[config.mk]
export PLATFORM = asap7
export DESIGN_NAME = fwd_source_pipe
export DESIGN_NICKNAME = d
export VERILOG_FILES = /design/src/rtl/pipe_regs_pkg.sv /design/src/rtl/fwd_stage_reg.sv /design/src/rtl/fwd_source_pipe.sv
export SDC_FILE = /design/constraint.sdc
export NUM_CORES = 1
export LEC_CHECK = 0
export ABC_AREA = 1
export BUFFER_PORTS_ARGS = -buffer_cell BUFx2_ASAP7_75t_R
export CORE_ASPECT_RATIO = 1.1
export CORE_MARGIN = 2
export CORE_UTILIZATION = 40
export CORNER = BC
export CTS_BUF_LIST = BUFx2_ASAP7_75t_R BUFx4_ASAP7_75t_R BUFx8_ASAP7_75t_R
export DETAILED_ROUTE_END_ITERATION = 16
export PLACE_DENSITY = 0.69
export SLEW_MARGIN = 10
export SYNTH_ARGS = -nofsm -noshare
export SYNTH_HDL_FRONTEND = slang
export SYNTH_HIERARCHICAL = 1
export SYNTH_MINIMUM_KEEP_SIZE = 0
export SYNTH_SLANG_ARGS = --single-unit
[constraint.sdc]
# times in ps, capacitances in fF
create_clock -name clk_i -period 640 [get_ports clk_i]
set_input_delay 0 -clock clk_i [delete_from_list [all_inputs] [get_ports clk_i]]
set_output_delay 0 -clock clk_i [all_outputs]
set_load 0.5 [all_outputs]
[src/rtl/pipe_regs_pkg.sv]
// -----------------------------------------------------------------------------
// pipe_regs
//   Shared types for the EX/MEM/WB forwarding pipeline.
//   data_fwd_t  : one pipeline/forwarding record (valid, rd, rf_wr_en,
//                 mem_read, rd_data)
//   BUBBLE      : all-zero record used for reset and inserted bubbles
//   LOAD_WAIT_W : width of the MEM-stage load wait counter
// -----------------------------------------------------------------------------
package pipe_regs;

  localparam int unsigned LOAD_WAIT_W = 8;

  typedef struct packed {
    logic        valid;
    logic [4:0]  rd;
    logic        rf_wr_en;
    logic        mem_read;
    logic [31:0] rd_data;
  } data_fwd_t;

  localparam data_fwd_t BUBBLE = '0;

endpackage

[src/rtl/fwd_stage_reg.sv]
// -----------------------------------------------------------------------------
// fwd_stage_reg
//   One data_fwd_t pipeline register with load / hold / bubble control.
//   Ports:
//     clk_i    : core clock
//     rst_i    : synchronous active-high reset (record cleared to BUBBLE)
//     load_i   : capture d_i
//     bubble_i : capture BUBBLE (wins over load_i)
//     d_i      : incoming record
//     q_o      : registered record
//   A captured record targeting x0 never carries a write enable, so no stage
//   downstream of this register can forward to or write x0.
// -----------------------------------------------------------------------------
module fwd_stage_reg
  import pipe_regs::*;
(
  input  logic      clk_i,
  input  logic      rst_i,
  input  logic      load_i,
  input  logic      bubble_i,
  input  data_fwd_t d_i,
  output data_fwd_t q_o
);

  data_fwd_t rec_d;
  data_fwd_t rec_q;

  always_comb begin
    // NOTE: default-assign first so every path writes rec_d; no latch inferred.
    rec_d = rec_q;
    if (bubble_i) begin
      rec_d = BUBBLE;
    end else if (load_i) begin
      rec_d          = d_i;
      rec_d.rf_wr_en = d_i.rf_wr_en & (d_i.rd != 5'd0);
    end
  end

  // NOTE: sequential state uses non-blocking assignment; reset is synchronous
  // and every field of the record is cleared, not just valid.
  always_ff @(posedge clk_i) begin
    if (rst_i) rec_q <= BUBBLE;
    else       rec_q <= rec_d;
  end

  assign q_o = rec_q;

endmodule

[src/rtl/fwd_source_pipe.sv]
// -----------------------------------------------------------------------------
// fwd_source_pipe
//   EX -> MEM -> WB pipeline registers, EX/MEM forwarding records, register
//   file write port, load wait/timeout handling and upstream stall.
//   Parameter:
//     MAX_LOAD_WAIT (1..255) : cycles a load may wait in MEM for rvalid before
//                              it is retired with rd_data=0 and load_err_o.
//   Inputs : clk_i, rst_i (sync, active high), id_* decode fields,
//            load_use_hazard_i, flush_i, ex_result_i, dmem_rvalid_i/rdata_i
//   Outputs: ex_stage_o, mem_stage_o (forwarding records), stall_o
//            (combinational), rf_wr_en_o/rf_rd_o/rf_wr_data_o (from WB),
//            load_err_o (one-cycle timeout pulse)
//   Build option: define FWD_WB_STAGE_EN to add wb_stage_o exposing the WB
//   record for a third forwarding tier.
// -----------------------------------------------------------------------------
module fwd_source_pipe
  import pipe_regs::*;
#(
  parameter int unsigned MAX_LOAD_WAIT = 255
) (
  input  logic        clk_i,
  input  logic        rst_i,
  input  logic        id_valid_i,
  input  logic [4:0]  id_rd_i,
  input  logic        id_rf_wr_en_i,
  input  logic        id_mem_read_i,
  input  logic        load_use_hazard_i,
  input  logic        flush_i,
  input  logic [31:0] ex_result_i,
  input  logic        dmem_rvalid_i,
  input  logic [31:0] dmem_rdata_i,
  output data_fwd_t   ex_stage_o,
  output data_fwd_t   mem_stage_o,
  output logic        stall_o,
  output logic        rf_wr_en_o,
  output logic [4:0]  rf_rd_o,
  output logic [31:0] rf_wr_data_o,
  output logic        load_err_o
`ifdef FWD_WB_STAGE_EN
  ,
  output data_fwd_t   wb_stage_o
`endif
);

  localparam logic [LOAD_WAIT_W-1:0] WAIT_LAST = LOAD_WAIT_W'(MAX_LOAD_WAIT - 1);

  data_fwd_t ex_q, mem_q, wb_q;
  data_fwd_t ex_d, mem_d, wb_d;

  logic                   load_done_d, load_done_q;
  logic [LOAD_WAIT_W-1:0] wait_cnt_d,  wait_cnt_q;

  logic mem_unfinished;
  logic advance;
  logic load_timeout;
  logic id_take;

  // ---------------------------------------------------------------------------
  // Pipeline control
  // ---------------------------------------------------------------------------
  always_comb begin
    mem_unfinished = mem_q.valid & mem_q.mem_read & ~load_done_q;
    advance        = ~mem_unfinished | dmem_rvalid_i;
    load_timeout   = mem_unfinished & ~dmem_rvalid_i & (wait_cnt_q == WAIT_LAST);
    // Flush and hazard both yield the same bubble, so their priority is moot.
    id_take        = id_valid_i & ~flush_i & ~load_use_hazard_i;

    ex_d          = BUBBLE;
    ex_d.valid    = 1'b1;
    ex_d.rd       = id_rd_i;
    ex_d.rf_wr_en = id_rf_wr_en_i;
    ex_d.mem_read = id_mem_read_i;

    // MEM is rewritten every cycle: either the new EX instruction or its own
    // contents updated by a load timeout. rvalid on a pending load always
    // advances, so MEM never needs to capture load data while holding.
    if (advance) begin
      mem_d         = ex_q;
      mem_d.rd_data = ex_result_i;
    end else begin
      mem_d = mem_q;
      if (load_timeout) mem_d.rd_data = '0;
    end

    wb_d = mem_q;
    if (mem_unfinished && dmem_rvalid_i) wb_d.rd_data = dmem_rdata_i;

    load_done_d = load_done_q;
    wait_cnt_d  = wait_cnt_q;
    if (advance) begin
      load_done_d = 1'b0;
      wait_cnt_d  = '0;
    end else if (load_timeout) begin
      load_done_d = 1'b1;
    end else begin
      wait_cnt_d = wait_cnt_q + 1'b1;
    end
  end

  always_ff @(posedge clk_i) begin
    if (rst_i) begin
      load_done_q <= 1'b0;
      wait_cnt_q  <= '0;
    end else begin
      load_done_q <= load_done_d;
      wait_cnt_q  <= wait_cnt_d;
    end
  end

  // ---------------------------------------------------------------------------
  // Stage registers
  // ---------------------------------------------------------------------------
  fwd_stage_reg u_ex_reg (
    .clk_i    (clk_i),
    .rst_i    (rst_i),
    .load_i   (advance & id_take),
    .bubble_i (advance & ~id_take),
    .d_i      (ex_d),
    .q_o      (ex_q)
  );

  fwd_stage_reg u_mem_reg (
    .clk_i    (clk_i),
    .rst_i    (rst_i),
    .load_i   (1'b1),
    .bubble_i (1'b0),
    .d_i      (mem_d),
    .q_o      (mem_q)
  );

  // A bubble on hold keeps the retiring instruction from writing twice.
  fwd_stage_reg u_wb_reg (
    .clk_i    (clk_i),
    .rst_i    (rst_i),
    .load_i   (advance),
    .bubble_i (~advance),
    .d_i      (wb_d),
    .q_o      (wb_q)
  );

  // ---------------------------------------------------------------------------
  // Outputs
  // ---------------------------------------------------------------------------
  always_comb begin
    ex_stage_o         = ex_q;
    ex_stage_o.rd_data = ex_result_i;
  end

  assign mem_stage_o  = mem_q;
  assign stall_o      = ~rst_i & (~advance | load_use_hazard_i);
  assign load_err_o   = ~rst_i & load_timeout;
  assign rf_wr_en_o   = ~rst_i & wb_q.valid & wb_q.rf_wr_en;
  assign rf_rd_o      = wb_q.rd;
  assign rf_wr_data_o = wb_q.rd_data;

`ifdef FWD_WB_STAGE_EN
  assign wb_stage_o = wb_q;
`endif

endmodule

## After elaboration in Yosys (flattened, before gate mapping)

Index checks and enable logic that the tools add are counted.
W data, S select, Z words.

- Register bits: 96
- Bits of input ports: 77
- Output and inout port bits: 120
- Word-level logic and storage cells: 53

- $add $sub $neg: 1
- Eq/ne operators: 1
- Muxes and demuxes: 3
- Bitwise logic cells: 25
- Reduce and logical (&&, ||, !) cells: 8

Operator list:

| kind | number |
|---|---|
| $mux W32 | 2 |
| $mux W39 | 1 |
| $and A1 B1 Y1 | 15 |
| $reduce_bool A5 Y1 | 3 |
| $add A8 B1 Y8 const B | 1 |
| $eq A8 B8 Y1 const B | 1 |
| $not A1 Y1 | 8 |
| $reduce_or A2 Y1 | 3 |
| $or A1 B1 Y1 | 2 |
| $reduce_bool A2 Y1 | 1 |
| $logic_and A1 B1 Y1 | 1 |

## Depth between registers and ports, before layout

Gate-level depths: netlist of run 1.

- Word-level depth: 8
- Gate-level depth with buffers: 10
- Mapped depth without buffers: 8

## By module

The synthesis of run 1 kept the hierarchy.

By module, submodules not included:

| module | times used | cells each | area an instance (sq um) | sequential area each (sq um) |
|---|---|---|---|---|
| fwd_stage_reg | 3 | 182 | 25.982 | 11.664 |
| fwd_source_pipe | 1 | 294 | 28.941 | 2.624 |

## Worst setup path before layout of run 1

OpenSTA, ideal clock, no wires.

- Path kind: register -> register
- Start: register u_mem_reg.rec_q, in the netlist u_mem_reg/q_o[32]
- End: register, netlist name u_ex_reg/q_o[11]
- Arrival time: 210.4 ps
- Required time: 625.0 ps
- Slack: 414.5 ps
- Stages on the path, launching flop included: 10
- Cell sequence: DFFHQNx1 > INVx1 > AND3x1 > NAND2x2 > BUFx2 > AND2x2 > INVx4 > BUFx3 > OAI21x1 > AOI21x1

RTL lines:

| item | RTL line | RTL |
|---|---|---|
| start: declaration | fwd_stage_reg.sv:26 | `data_fwd_t rec_q;` |
| start signal: assignment | fwd_stage_reg.sv:43 | `else rec_q <= rec_d;` |

## Final worst setup path of run 1

- Start: register u_mem_reg.rec_q, in the netlist u_mem_reg/q_o[39]
- End: register u_wb_reg.rec_q, in the netlist u_wb_reg/q_o[23]

- Longest elaborated chain between the ends: 6
- Elaborated cells on any way between the ends: 8
- Those cells by class: 1 x mux; 5 x bitwise; 2 x reduce/logical

RTL lines:

| item | RTL line | RTL |
|---|---|---|
| $and A1 B1 Y1 * (2 in series) | fwd_source_pipe.sv:62 | `mem_unfinished = mem_q.valid & mem_q.mem_read & ~load_done_q;` |
| $not A1 Y1 | fwd_source_pipe.sv:63 | `advance = ~mem_unfinished \| dmem_rvalid_i;` |
| $or A1 B1 Y1 | fwd_source_pipe.sv:63 |  |
| $not A1 Y1 (no source line) | -- |  |
| $reduce_or A2 Y1 (no source line) | -- |  |
| end signal: assignment | fwd_stage_reg.sv:43 |  |
| end: declaration | fwd_stage_reg.sv:26 |  |

Every way passes the cells marked *; elsewhere a longest branch is shown, timed or not.
A chain may end at the register's enable or synchronous reset.

==> impl_metrics.csv, run 1 <==
group,metric,value,unit
detailed_routing,drtPass1Iterations,4,
floorplanning,num_rows,56,
setup_path,arrival,409,ps
clock_tree,clkSlewWorstSetupHoldPaths,24,ps
final_layout,diodes,0,
final_layout,seqCellArea,28.0,µm²
pwr,sequentialPowerShare,0.496,
final_layout,fillerInstances,1035,
yosys,synth_cells,701,
timing,tightest_slew,216,ps
detailed_routing,via_count,6999,
timing,whs,2.04,ps
setup_path,cp_slowest_stage_delay,72,ps
timing,max_slew_margin,0.324,
yosys,postSynthAreaPerCell,0.124,µm²
clock_tree,clockBufferDepth,2,
setup_path,worst_r2r_endpoint,"u_wb_reg/q_o[23]$_SDFFE_PP0P_",
setup_path,rrSetupSlack,278,ps
floorplanning,dieArea,352,µm²
hold_path,min_to,"u_mem_reg/q_o[25]$_SDFFE_PP0P_",
pwr,p_int,0.000344,W
final_layout,multi_input_area,44.3,µm²
yosys,ys_warn_count,35,
hold_path,hold_start,"ex_result_i[25]",
pwr,power,0.000478,W
global_routing,grt_pass1_vias,6638,
setup_path,endpoint_kind,"register",
placed_design,dp_hpwl,1520,µm
clock_tree,post-cts-setup-buffers,0,
final_layout,syn_to_final_growth,26.3,%
setup_path,timing.critical_path.buf_inv,3,
detailed_routing,drc_errors,0,
global_routing,grt_overflow,0,
pwr,powerDensity,4350,mW/mm²
timing,drv_slew,0,
pwr,swShare,0.280,
detailed_routing,wl_m2,791,µm
timing,clock.fmax,2.76,GHz
placed_design,gp_congestion,0.561,
pwr,clockPowerShare,0.291,
floorplanning,start_util,0.411,
final_layout,drive_gt1_frac,0.456,
pwr,switchingPower,0.000134,W
setup_path,worstReg2RegStart,"u_mem_reg/q_o[39]$_SDFFE_PP0P_",
floorplanning,die_w,18.1,µm
setup_path,critical_path.slowest_cell,"INVx4",
detailed_routing,drtAntennaViolNets,0,
detailed_routing,vias_per_cell,6.23,
flow_run,cap_violations,0,
hold_path,whs_path_depth,7,
setup_path,start_kind,"register",
floorplanning,io_pins,197,
timing,fin_crit_sh,0.566,
global_routing,grt_max_degree,80,
setup_path,worstSetupPathType,"reg2reg",
floorplanning,die_y,19.5,µm
clock_tree,cts_buffers,9,
timing,hold_violations,0,
timing,tns,0,ps
pwr,p_comb_frac,0.213,
timing,skew,4.15,ps
placed_design,dp.cells,930,
detailed_routing,wl_m3,1060,µm
placed_design,portBuffers,196,
pwr,power.leakage,66.7,nW
hold_path,hp-class,"in2reg",
setup_path,required,687,ps
global_routing,track_usage,0.0759,
final_layout,nets,1083,
final_layout,final_cells,1123,
pwr,ir_drop,1.45,mV
global_routing,grt_pass1_wl,3450,µm
detailed_routing,wl_per_cell,1.99,µm
setup_path,cp_max_fo,44,
detailed_routing,dr_wl_m4,235,µm
run_status,status,"finished, final reports clean",
floorplanning,core-area,211,µm²
detailed_routing,routed_wl,2230,µm
setup_path,critical-path-top-delay-family,"buffers and inverters",
timing,setup_viol,0,
timing,rsz0062_at_grt,"false",
yosys,synthesis.area,87.0,µm²
clock_tree,clkLatencyLatePin,50,ps
clock_tree,cts_sinks,96,
setup_path,r2r.worst_path.cells,7,
detailed_routing,drt_iter0_drc,64,
setup_path,cp_cell_sequence,"INVx1, AND3x1, NAND2x2, INVx4, BUFx16f, OAI21x1, AOI21x1",
clock_tree,tritoncts,"done",
clock_tree,cts.htree.levels,3,
timing,period_needed,362,ps
clock_tree,cts-root-buf,"BUFx4",
## placed cells by master (no fill, tap or decap), types with 6 or more instances in the layout
| master | n |
|---|---|
| BUFx4 | 9 |
| AO21x1 | 41 |
| DFFHQNx1 | 96 |
| NOR2x2 | 6 |
| OAI21x1 | 114 |
| INVx1 | 98 |
| AND3x1 | 6 |
| NOR2x1 | 24 |
| BUFx2 | 372 |
| OA21x2 | 38 |
| NAND2x1 | 82 |
| AOI21x1 | 82 |
## routing by layer
metal	part of all wire	GRT usage	vias up
M7	0	0	-
M2	0.35	0.150	3644
M5	0.064	0.0342	2
M4	0.11	0.0340	141
M3	0.48	0.153	396
M1	-	-	2816
M6	0	0	0
## worst max-delay path by stage
stage	from	cells after the start	slack, ps	end
floorplan	u_mem_reg/q_o[39]$_SDFFE_PP0P_	8	426	u_ex_reg/q_o[38]$_SDFFE_PP0P_
global placement	dmem_rvalid_i	7	287	u_wb_reg/q_o[33]$_SDFFE_PP0P_
detailed placement	dmem_rvalid_i	7	283	u_wb_reg/q_o[33]$_SDFFE_PP0P_
CTS	u_mem_reg/q_o[39]$_SDFFE_PP0P_	7	287	u_wb_reg/q_o[33]$_SDFFE_PP0P_
global route	u_mem_reg/q_o[39]$_SDFFE_PP0P_	7	274	u_wb_reg/q_o[23]$_SDFFE_PP0P_
finish	u_mem_reg/q_o[39]$_SDFFE_PP0P_	7	278	u_wb_reg/q_o[23]$_SDFFE_PP0P_
## metrics by stage
| stage | setup WS (ps) | area [µm²] | util |
|---|---|---|---|
| 2_1_floorplan | 426 | 87.1 | - |
| 3_3_place_gp | 287 | 94.9 | 0.449 |
| 3_5_place_dp | 283 | 94.9 | 0.449 |
| 4_1_cts | 287 | 110 | 0.518 |
| 5_1_grt | 274 | 110 | 0.520 |
| 6_report | 278 | 110 | 0.520 |
## cell type report
type,count,share of cell area
Multi-Input combinational cell,417,0.403
Sequential cell,96,0.255
Timing Repair Buffer,375,0.251
Inverter,103,0.0430
Tap cell,112,0.0297
Clock buffer,12,0.0131
Clock inverter,4,0.00292
Tie cell,4,0.00159
## worst min-delay path: cells and delay by family
family	cells	cell delay [ps]
AO/OA/AOI/OAI	3	21
buffers and inverters	3	36
AND/OR/NAND/NOR	1	8
## registers in the layout, indices dropped and copies added, names as in the netlist
| signal | count |
|---|---|
| load_done_q | 1 |
| u_ex_reg/q_o | 8 |
| u_mem_reg/q_o | 40 |
| u_wb_reg/q_o | 39 |
| wait_cnt_q | 8 |
## what timing repair did
item,4_1_cts,5_1_grt
hold buffers,176,0
gates resized for setup,0,0
hold endpoints to repair,78,0
## power by group through the flow
stage	Sequential (W)	Clock (W)	Combinational, W
2_1_floorplan	0.000246	0	0.0000620
3_3_place_gp	0.000246	0	0.0000793
3_5_place_dp	0.000246	0	0.0000795
4_1_cts	0.000237	0.000141	0.000101
5_1_grt	0.000237	0.000147	0.000107
6_report	0.000237	0.000139	0.000102
No activity file was read; power rests on OpenSTA's default activity.
==> run 2, diff against run 1 <==
==> constraint.sdc (replaced) <==
# times in ps, capacitances in fF
create_clock -name clk_i -period 380 [get_ports clk_i]
set_input_delay 0 -clock clk_i [delete_from_list [all_inputs] [get_ports clk_i]]
set_output_delay 0 -clock clk_i [all_outputs]
set_load 0.5 [all_outputs]
==> run 2 against run 1 <==
Clock power increased by 50%. Die area unchanged. Worst setup slack got worse by 190 ps. Register-to-register slack got worse by 190 ps. Critical path depth unchanged. First-iteration DRC count increased by 130%. Count of clock-buffer cells in the layout unchanged. Final area decreased by 0.81%. Sequential power increased by 68%. Critical path type unchanged. Largest cell class unchanged.
==> impl_metrics.csv, run 2 (synthesis gave the netlist of run 1 again) <==
group,metric,value,unit
run_status,status,"finished, final reports clean",
final_layout,final_common_cell,"BUFx2",
floorplanning,die_w,18.1,µm
timing,drv_slew,0,
setup_path,endpoint,"u_wb_reg/q_o[9]$_SDFFE_PP0P_",
pwr,power.leakage,66.0,nW
detailed_routing,wl_per_cell,1.94,µm
clock_tree,clkLatencyLatePin,49,ps
global_routing,grt_max_degree,80,
clock_tree,cts-root-buf,"BUFx4",
timing,clock.fmax,3.45,GHz
floorplanning,start_util,0.411,
global_routing,track_usage,0.0742,
detailed_routing,dr_wl_m4,236,µm
timing,max_slew_margin,0.321,
timing,whs,2.43,ps
detailed_routing,vias_per_cell,6.18,
setup_path,cp_max_fo,50,
final_layout,nets,1076,
floorplanning,io_pins,197,
detailed_routing,wl_m3,1030,µm
floorplanning,die_y,19.5,µm
placed_design,pre_cts_slack,112,ps
clock_tree,clkSlewWorstSetupHoldPaths,22,ps
clock_tree,cts_sinks,96,
final_layout,syn_to_final_growth,25.2,%
timing,setup_ws,90.1,ps
global_routing,grt_pass1_wl,3390,µm
pwr,ir_drop,2.21,mV
timing,tightest_slew,217,ps
timing,hold_violations,0,
setup_path,endpoint_kind,"register",
setup_path,cp_cell_sequence,"INVx1, AND3x1, NAND2x2, INVx4, BUFx6f, OAI21x1, AOI21x1",
timing,skew,4.04,ps
final_layout,largest_reg_flops,40,
detailed_routing,drtAntennaViolNets,0,
detailed_routing,via_count,6887,
setup_path,required,420,ps
placed_design,gp_congestion,0.546,
detailed_routing,drt_iter0_drc,148,
placed_design,dp_hpwl,1580,µm
floorplanning,core-area,211,µm²
final_layout,multi_input_area,44.3,µm²
setup_path,rrSetupSlack,90,ps
placed_design,portBuffers,196,
floorplanning,dieArea,352,µm²
detailed_routing,routed_wl,2160,µm
final_layout,diodes,0,
pwr,power,0.000777,W
timing,setup_viol,0,
setup_path,worstSetupPathType,"reg2reg",
floorplanning,num_rows,56,
final_layout,seqCellArea,28.0,µm²
global_routing,grt_overflow,0,
final_layout,drive_gt1_frac,0.452,
flow_run,cap_violations,0,
setup_path,worst_r2r_endpoint,"u_wb_reg/q_o[9]$_SDFFE_PP0P_",
detailed_routing,drtPass1Iterations,4,
clock_tree,post_cts_resized,0,
setup_path,crit_start,"u_mem_reg/q_o[39]$_SDFFE_PP0P_",
setup_path,arrival,330,ps
detailed_routing,drc_errors,0,
setup_path,start_kind,"register",
setup_path,r2r.worst_path.cells,7,
setup_path,worstReg2RegStart,"u_mem_reg/q_o[39]$_SDFFE_PP0P_",
hold_path,hp-class,"in2reg",
final_layout,mostFrequentLayoutCells,"360 x BUFx2, 114 x OAI21x1, 98 x INVx1",
clock_tree,cts.htree.levels,3,
timing,rsz0062_at_grt,"false",
detailed_routing,wl_m2,769,µm
clock_tree,cts_buffers,9,
setup_path,critical_path.slowest_cell,"INVx4",
pwr,powerDensity,7130,mW/mm²
timing,period_needed,290,ps
final_layout,fillerInstances,1106,
timing,fin_crit_sh,0.763,
timing,tns,0,ps
clock_tree,clockBufferDepth,2,
clock_tree,tritoncts,"done",
global_routing,grt_pass1_vias,6527,
setup_path,cp_slowest_stage_delay,55,ps
## run 2: cell count changes in the layout (fill, tap and decap cells not counted), sizes merged
cell / delta
BUF: -7
INV: -1
## run 2: area by class of cell
class / count / area share
sequential: 96 / 0.257
timing repair buffer: 368 / 0.248
tie: 4 / 0.00161
inverter: 103 / 0.0434
clock inverter: 3 / 0.00201
multi-input combinational: 417 / 0.407
tap: 112 / 0.0300
clock buffer: 12 / 0.0114
## run 2: power by group
part           switching, W  internal, W  total, W
combinational     0.0000811    0.0000876  0.000169
sequential       0.00000785     0.000391  0.000399
clock              0.000130    0.0000796  0.000209
total              0.000219     0.000558  0.000777
## run 2: layer usage
metal	vias up	track usage
M2	3561	0.151
M3	394	0.147
M6	0	0
M5	2	0.0316
M4	128	0.0324
M7	-	0
M1	2802	-
## run 2: worst min path at each step
stage | from | end | slack [ps] | cells past startpoint
floorplan | id_rd_i[1] | u_ex_reg/q_o[35]$_SDFFE_PP0P_ | 2 | 2
global placement | id_mem_read_i | u_ex_reg/q_o[32]$_SDFFE_PP0P_ | 16 | 3
detailed placement | id_mem_read_i | u_ex_reg/q_o[32]$_SDFFE_PP0P_ | 17 | 3
CTS | dmem_rdata_i[26] | u_wb_reg/q_o[26]$_SDFFE_PP0P_ | 0.07 | 6
global route | dmem_rdata_i[8] | u_wb_reg/q_o[8]$_SDFFE_PP0P_ | 0.4 | 6
finish | dmem_rdata_i[3] | u_wb_reg/q_o[3]$_SDFFE_PP0P_ | 2 | 6
## run 2: critical path: cells and delay by family (launching register included)
| family | cells | cell delay (ps) |
|---|---|---|
| AND/OR/NAND/NOR | 2 | 62 |
| AO/OA/AOI/OAI | 2 | 22 |
| flip-flops | 1 | 42 |
| buffers and inverters | 3 | 111 |
## run 2: repair_timing
| action | in CTS | in global routing |
|---|---|---|
| setup endpoints to repair | 0 | 0 |
| endpoints found under the hold margin | 83 | 0 |
| setup buffers | 0 | 0 |
| hold buffers | 162 | 0 |
## run 2: per-stage QoR
| stage | instance area (µm²) | instances | utilization |
|---|---|---|---|
| floorplan | 87.1 | 703 | - |
| global placement | 95.7 | 938 | 0.453 |
| detailed placement | 95.7 | 938 | 0.453 |
| CTS | 109 | 1115 | 0.515 |
| global route | 109 | 1115 | 0.515 |
| finish | 109 | 1115 | 0.515 |
==> run 3, diff against run 2 <==
--- a/config.mk
+++ b/config.mk
@@ -13,7 +13,7 @@
 export CORNER = BC
 export CTS_BUF_LIST = BUFx2_ASAP7_75t_R BUFx4_ASAP7_75t_R BUFx8_ASAP7_75t_R
 export DETAILED_ROUTE_END_ITERATION = 16
-export PLACE_DENSITY = 0.69
+export PLACE_DENSITY = 0.71
 export SLEW_MARGIN = 10
 export SYNTH_ARGS = -nofsm -noshare
 export SYNTH_HDL_FRONTEND = slang
==> constraint.sdc (replaced) <==
# times in ps, capacitances in fF
create_clock -name clk_i -period 265 [get_ports clk_i]
set_input_delay 0 -clock clk_i [delete_from_list [all_inputs] [get_ports clk_i]]
set_output_delay 0 -clock clk_i [all_outputs]
set_load 0.5 [all_outputs]
==> run 3 against run 2 <==
Sequential share of layout area fell by 0.80 points. Global-route usage up 0.35 points. Register-to-register slack lost 60 ps. Non-clock buffer count up 38. Final cell count increased by 3.5%. Count of clock-buffer cells in the layout fell by 1. Wire length increased by 5.5%. Utilization rose by 1.7 points. Clock power grew 54%.
==> impl_metrics.csv, run 3 (synthesis gave the netlist of run 1 again) <==
group,metric,value,unit
run_status,status,"finished, final reports clean",
clock_tree,post_cts_resized,0,
detailed_routing,drtAntennaViolNets,0,
setup_path,rrSetupSlack,30,ps
floorplanning,die_w,18.1,µm
setup_path,crit_start,"u_mem_reg/q_o[39]$_SDFFE_PP0P_",
floorplanning,io_pins,197,
clock_tree,cts.htree.levels,3,
clock_tree,cts_sinks,96,
floorplanning,core-area,211,µm²
timing,drv_slew,0,
final_layout,final_cells,1154,
final_layout,final_area,112,µm²
clock_tree,clkLatencyLatePin,49,ps
clock_tree,tritoncts,"done",
final_layout,diodes,0,
setup_path,start_kind,"register",
pwr,p_comb_frac,0.218,
hold_path,hold_start,"id_valid_i",
setup_path,arrival,276,ps
timing,rsz0062_at_grt,"false",
setup_path,worstSetupPathType,"reg2reg",
pwr,power,0.00114,W
final_layout,final_util,0.532,
placed_design,gp_congestion,0.537,
placed_design,dpl_cell_area,96.8,µm²
timing,max_slew_margin,0.640,
pwr,clockPowerShare,0.281,
timing,tns,0,ps
global_routing,grt_max_degree,80,
timing,skew,3.38,ps
pwr,swShare,0.287,
global_routing,grt_pass1_vias,6845,
clock_tree,cts-root-buf,"BUFx4",
floorplanning,die_y,19.5,µm
pwr,ir_drop,3.43,mV
detailed_routing,drtPass1Iterations,4,
setup_path,worstReg2RegStart,"u_mem_reg/q_o[39]$_SDFFE_PP0P_",
final_layout,largest_reg_flops,40,
hold_path,hp-class,"in2reg",
clock_tree,cts_buffers,9,
detailed_routing,drc_errors,0,
global_routing,grt_overflow,0,
placed_design,portBuffers,196,
setup_path,endpoint_kind,"register",
placed_design,dp_hpwl,1630,µm
detailed_routing,routed_wl,2280,µm
placed_design,dp.cells,945,
pwr,power.leakage,69.4,nW
timing,setup_viol,0,
timing,period_needed,235,ps
timing,hold_violations,0,
pwr,switchingPower,0.000327,W
setup_path,cp_max_fo,41,
hold_path,whs_path_depth,6,
setup_path,endpoint,"u_wb_reg/q_o[23]$_SDFFE_PP0P_",
setup_path,r2r.worst_path.cells,9,
global_routing,track_usage,0.0777,
floorplanning,dieArea,352,µm²
detailed_routing,vias_per_cell,6.19,
pwr,p_int,0.000815,W
final_layout,mostFrequentLayoutCells,"389 x BUFx2, 114 x OAI21x1, 98 x INVx1",
setup_path,worst_r2r_endpoint,"u_wb_reg/q_o[23]$_SDFFE_PP0P_",
final_layout,syn_to_final_growth,29.3,%
pwr,powerDensity,10200,mW/mm²
timing,clock.fmax,4.25,GHz
clock_tree,clkSlewWorstSetupHoldPaths,22,ps
timing,tightest_slew,115,ps
flow_run,cap_violations,0,
floorplanning,num_rows,56,
timing,fin_crit_sh,0.888,
floorplanning,start_util,0.411,
detailed_routing,via_count,7149,
detailed_routing,drt_iter0_drc,85,
detailed_routing,wl_per_cell,1.98,µm
final_layout,final_common_cell,"BUFx2",
setup_path,required,305,ps
pwr,sequentialPowerShare,0.501,
global_routing,grt_pass1_wl,3550,µm
clock_tree,clockBufferDepth,2,
final_layout,nets,1114,
final_layout,drive_gt1_frac,0.472,
-- run 3: worst min-delay path by stage --
| stage | to | slack (ps) |
|---|---|---|
| 5_1_grt | u_wb_reg/q_o[2]$_SDFFE_PP0P_ | 0.3 |
| 3_5_place_dp | u_ex_reg/q_o[32]$_SDFFE_PP0P_ | 16 |
| 3_3_place_gp | u_ex_reg/q_o[32]$_SDFFE_PP0P_ | 16 |
| 6_report | u_ex_reg/q_o[39]$_SDFFE_PP0P_ | 1 |
| 2_1_floorplan | u_ex_reg/q_o[35]$_SDFFE_PP0P_ | 2 |
| 4_1_cts | u_ex_reg/q_o[39]$_SDFFE_PP0P_ | -1 |
-- run 3: final cells by class --
type,count,area [µm²]
inverter,103,4.72
clock buffer,11,1.27
tie,4,0.175
fill,1046,99.0
multi-input combinational,417,44.3
sequential,96,28.0
tap,112,3.27
clock inverter,5,0.365
timing repair buffer,406,30.4
-- run 3: metrics by stage --
| step | hold slack (ps) | setup slack (ps) |
|---|---|---|
| 2_1_floorplan | 2.17 | 50.6 |
| 5_1_grt | 0.315 | 22.9 |
| 4_1_cts | -1.16 | 32.5 |
| 6_report | 1.18 | 29.7 |
| 3_5_place_dp | 16.5 | 45.0 |
| 3_3_place_gp | 16.4 | 45.9 |
-- run 3: power groups by stage --
stage / Combinational [W] / Clock [W] / Sequential (W)
after global placement: 0.000189 / 0 / 0.000594
final: 0.000249 / 0.000321 / 0.000572
after floorplan: 0.000150 / 0 / 0.000593
after CTS: 0.000247 / 0.000325 / 0.000572
after detailed placement: 0.000190 / 0 / 0.000594
after global routing: 0.000261 / 0.000339 / 0.000573
-- run 3: worst max-delay path, stage by stage, from the launching register on --
cell	delay [ps]
DFFHQNx1	43
INVx1	15
AND3x1	23
BUFx6f	25
NAND2x1	13
BUFx3	38
OA21x2	26
BUFx2	14
OAI21x1	8
AOI21x1	11
-- run 3: layer usage --
metal / global-route usage / routed length (µm) / vias to the layer above
M7: 0 / 0 / -
M6: 0 / 0 / 0
M5: 0.0306 / 138 / 0
M4: 0.0306 / 219 / 137
M3: 0.159 / 1100 / 421
M2: 0.159 / 823 / 3713
M1: - / - / 2878
-- run 3: what timing repair did --
action,4_1_cts,5_1_grt
hold endpoints to repair,85,0
hold buffers,193,0
setup buffers,0,0
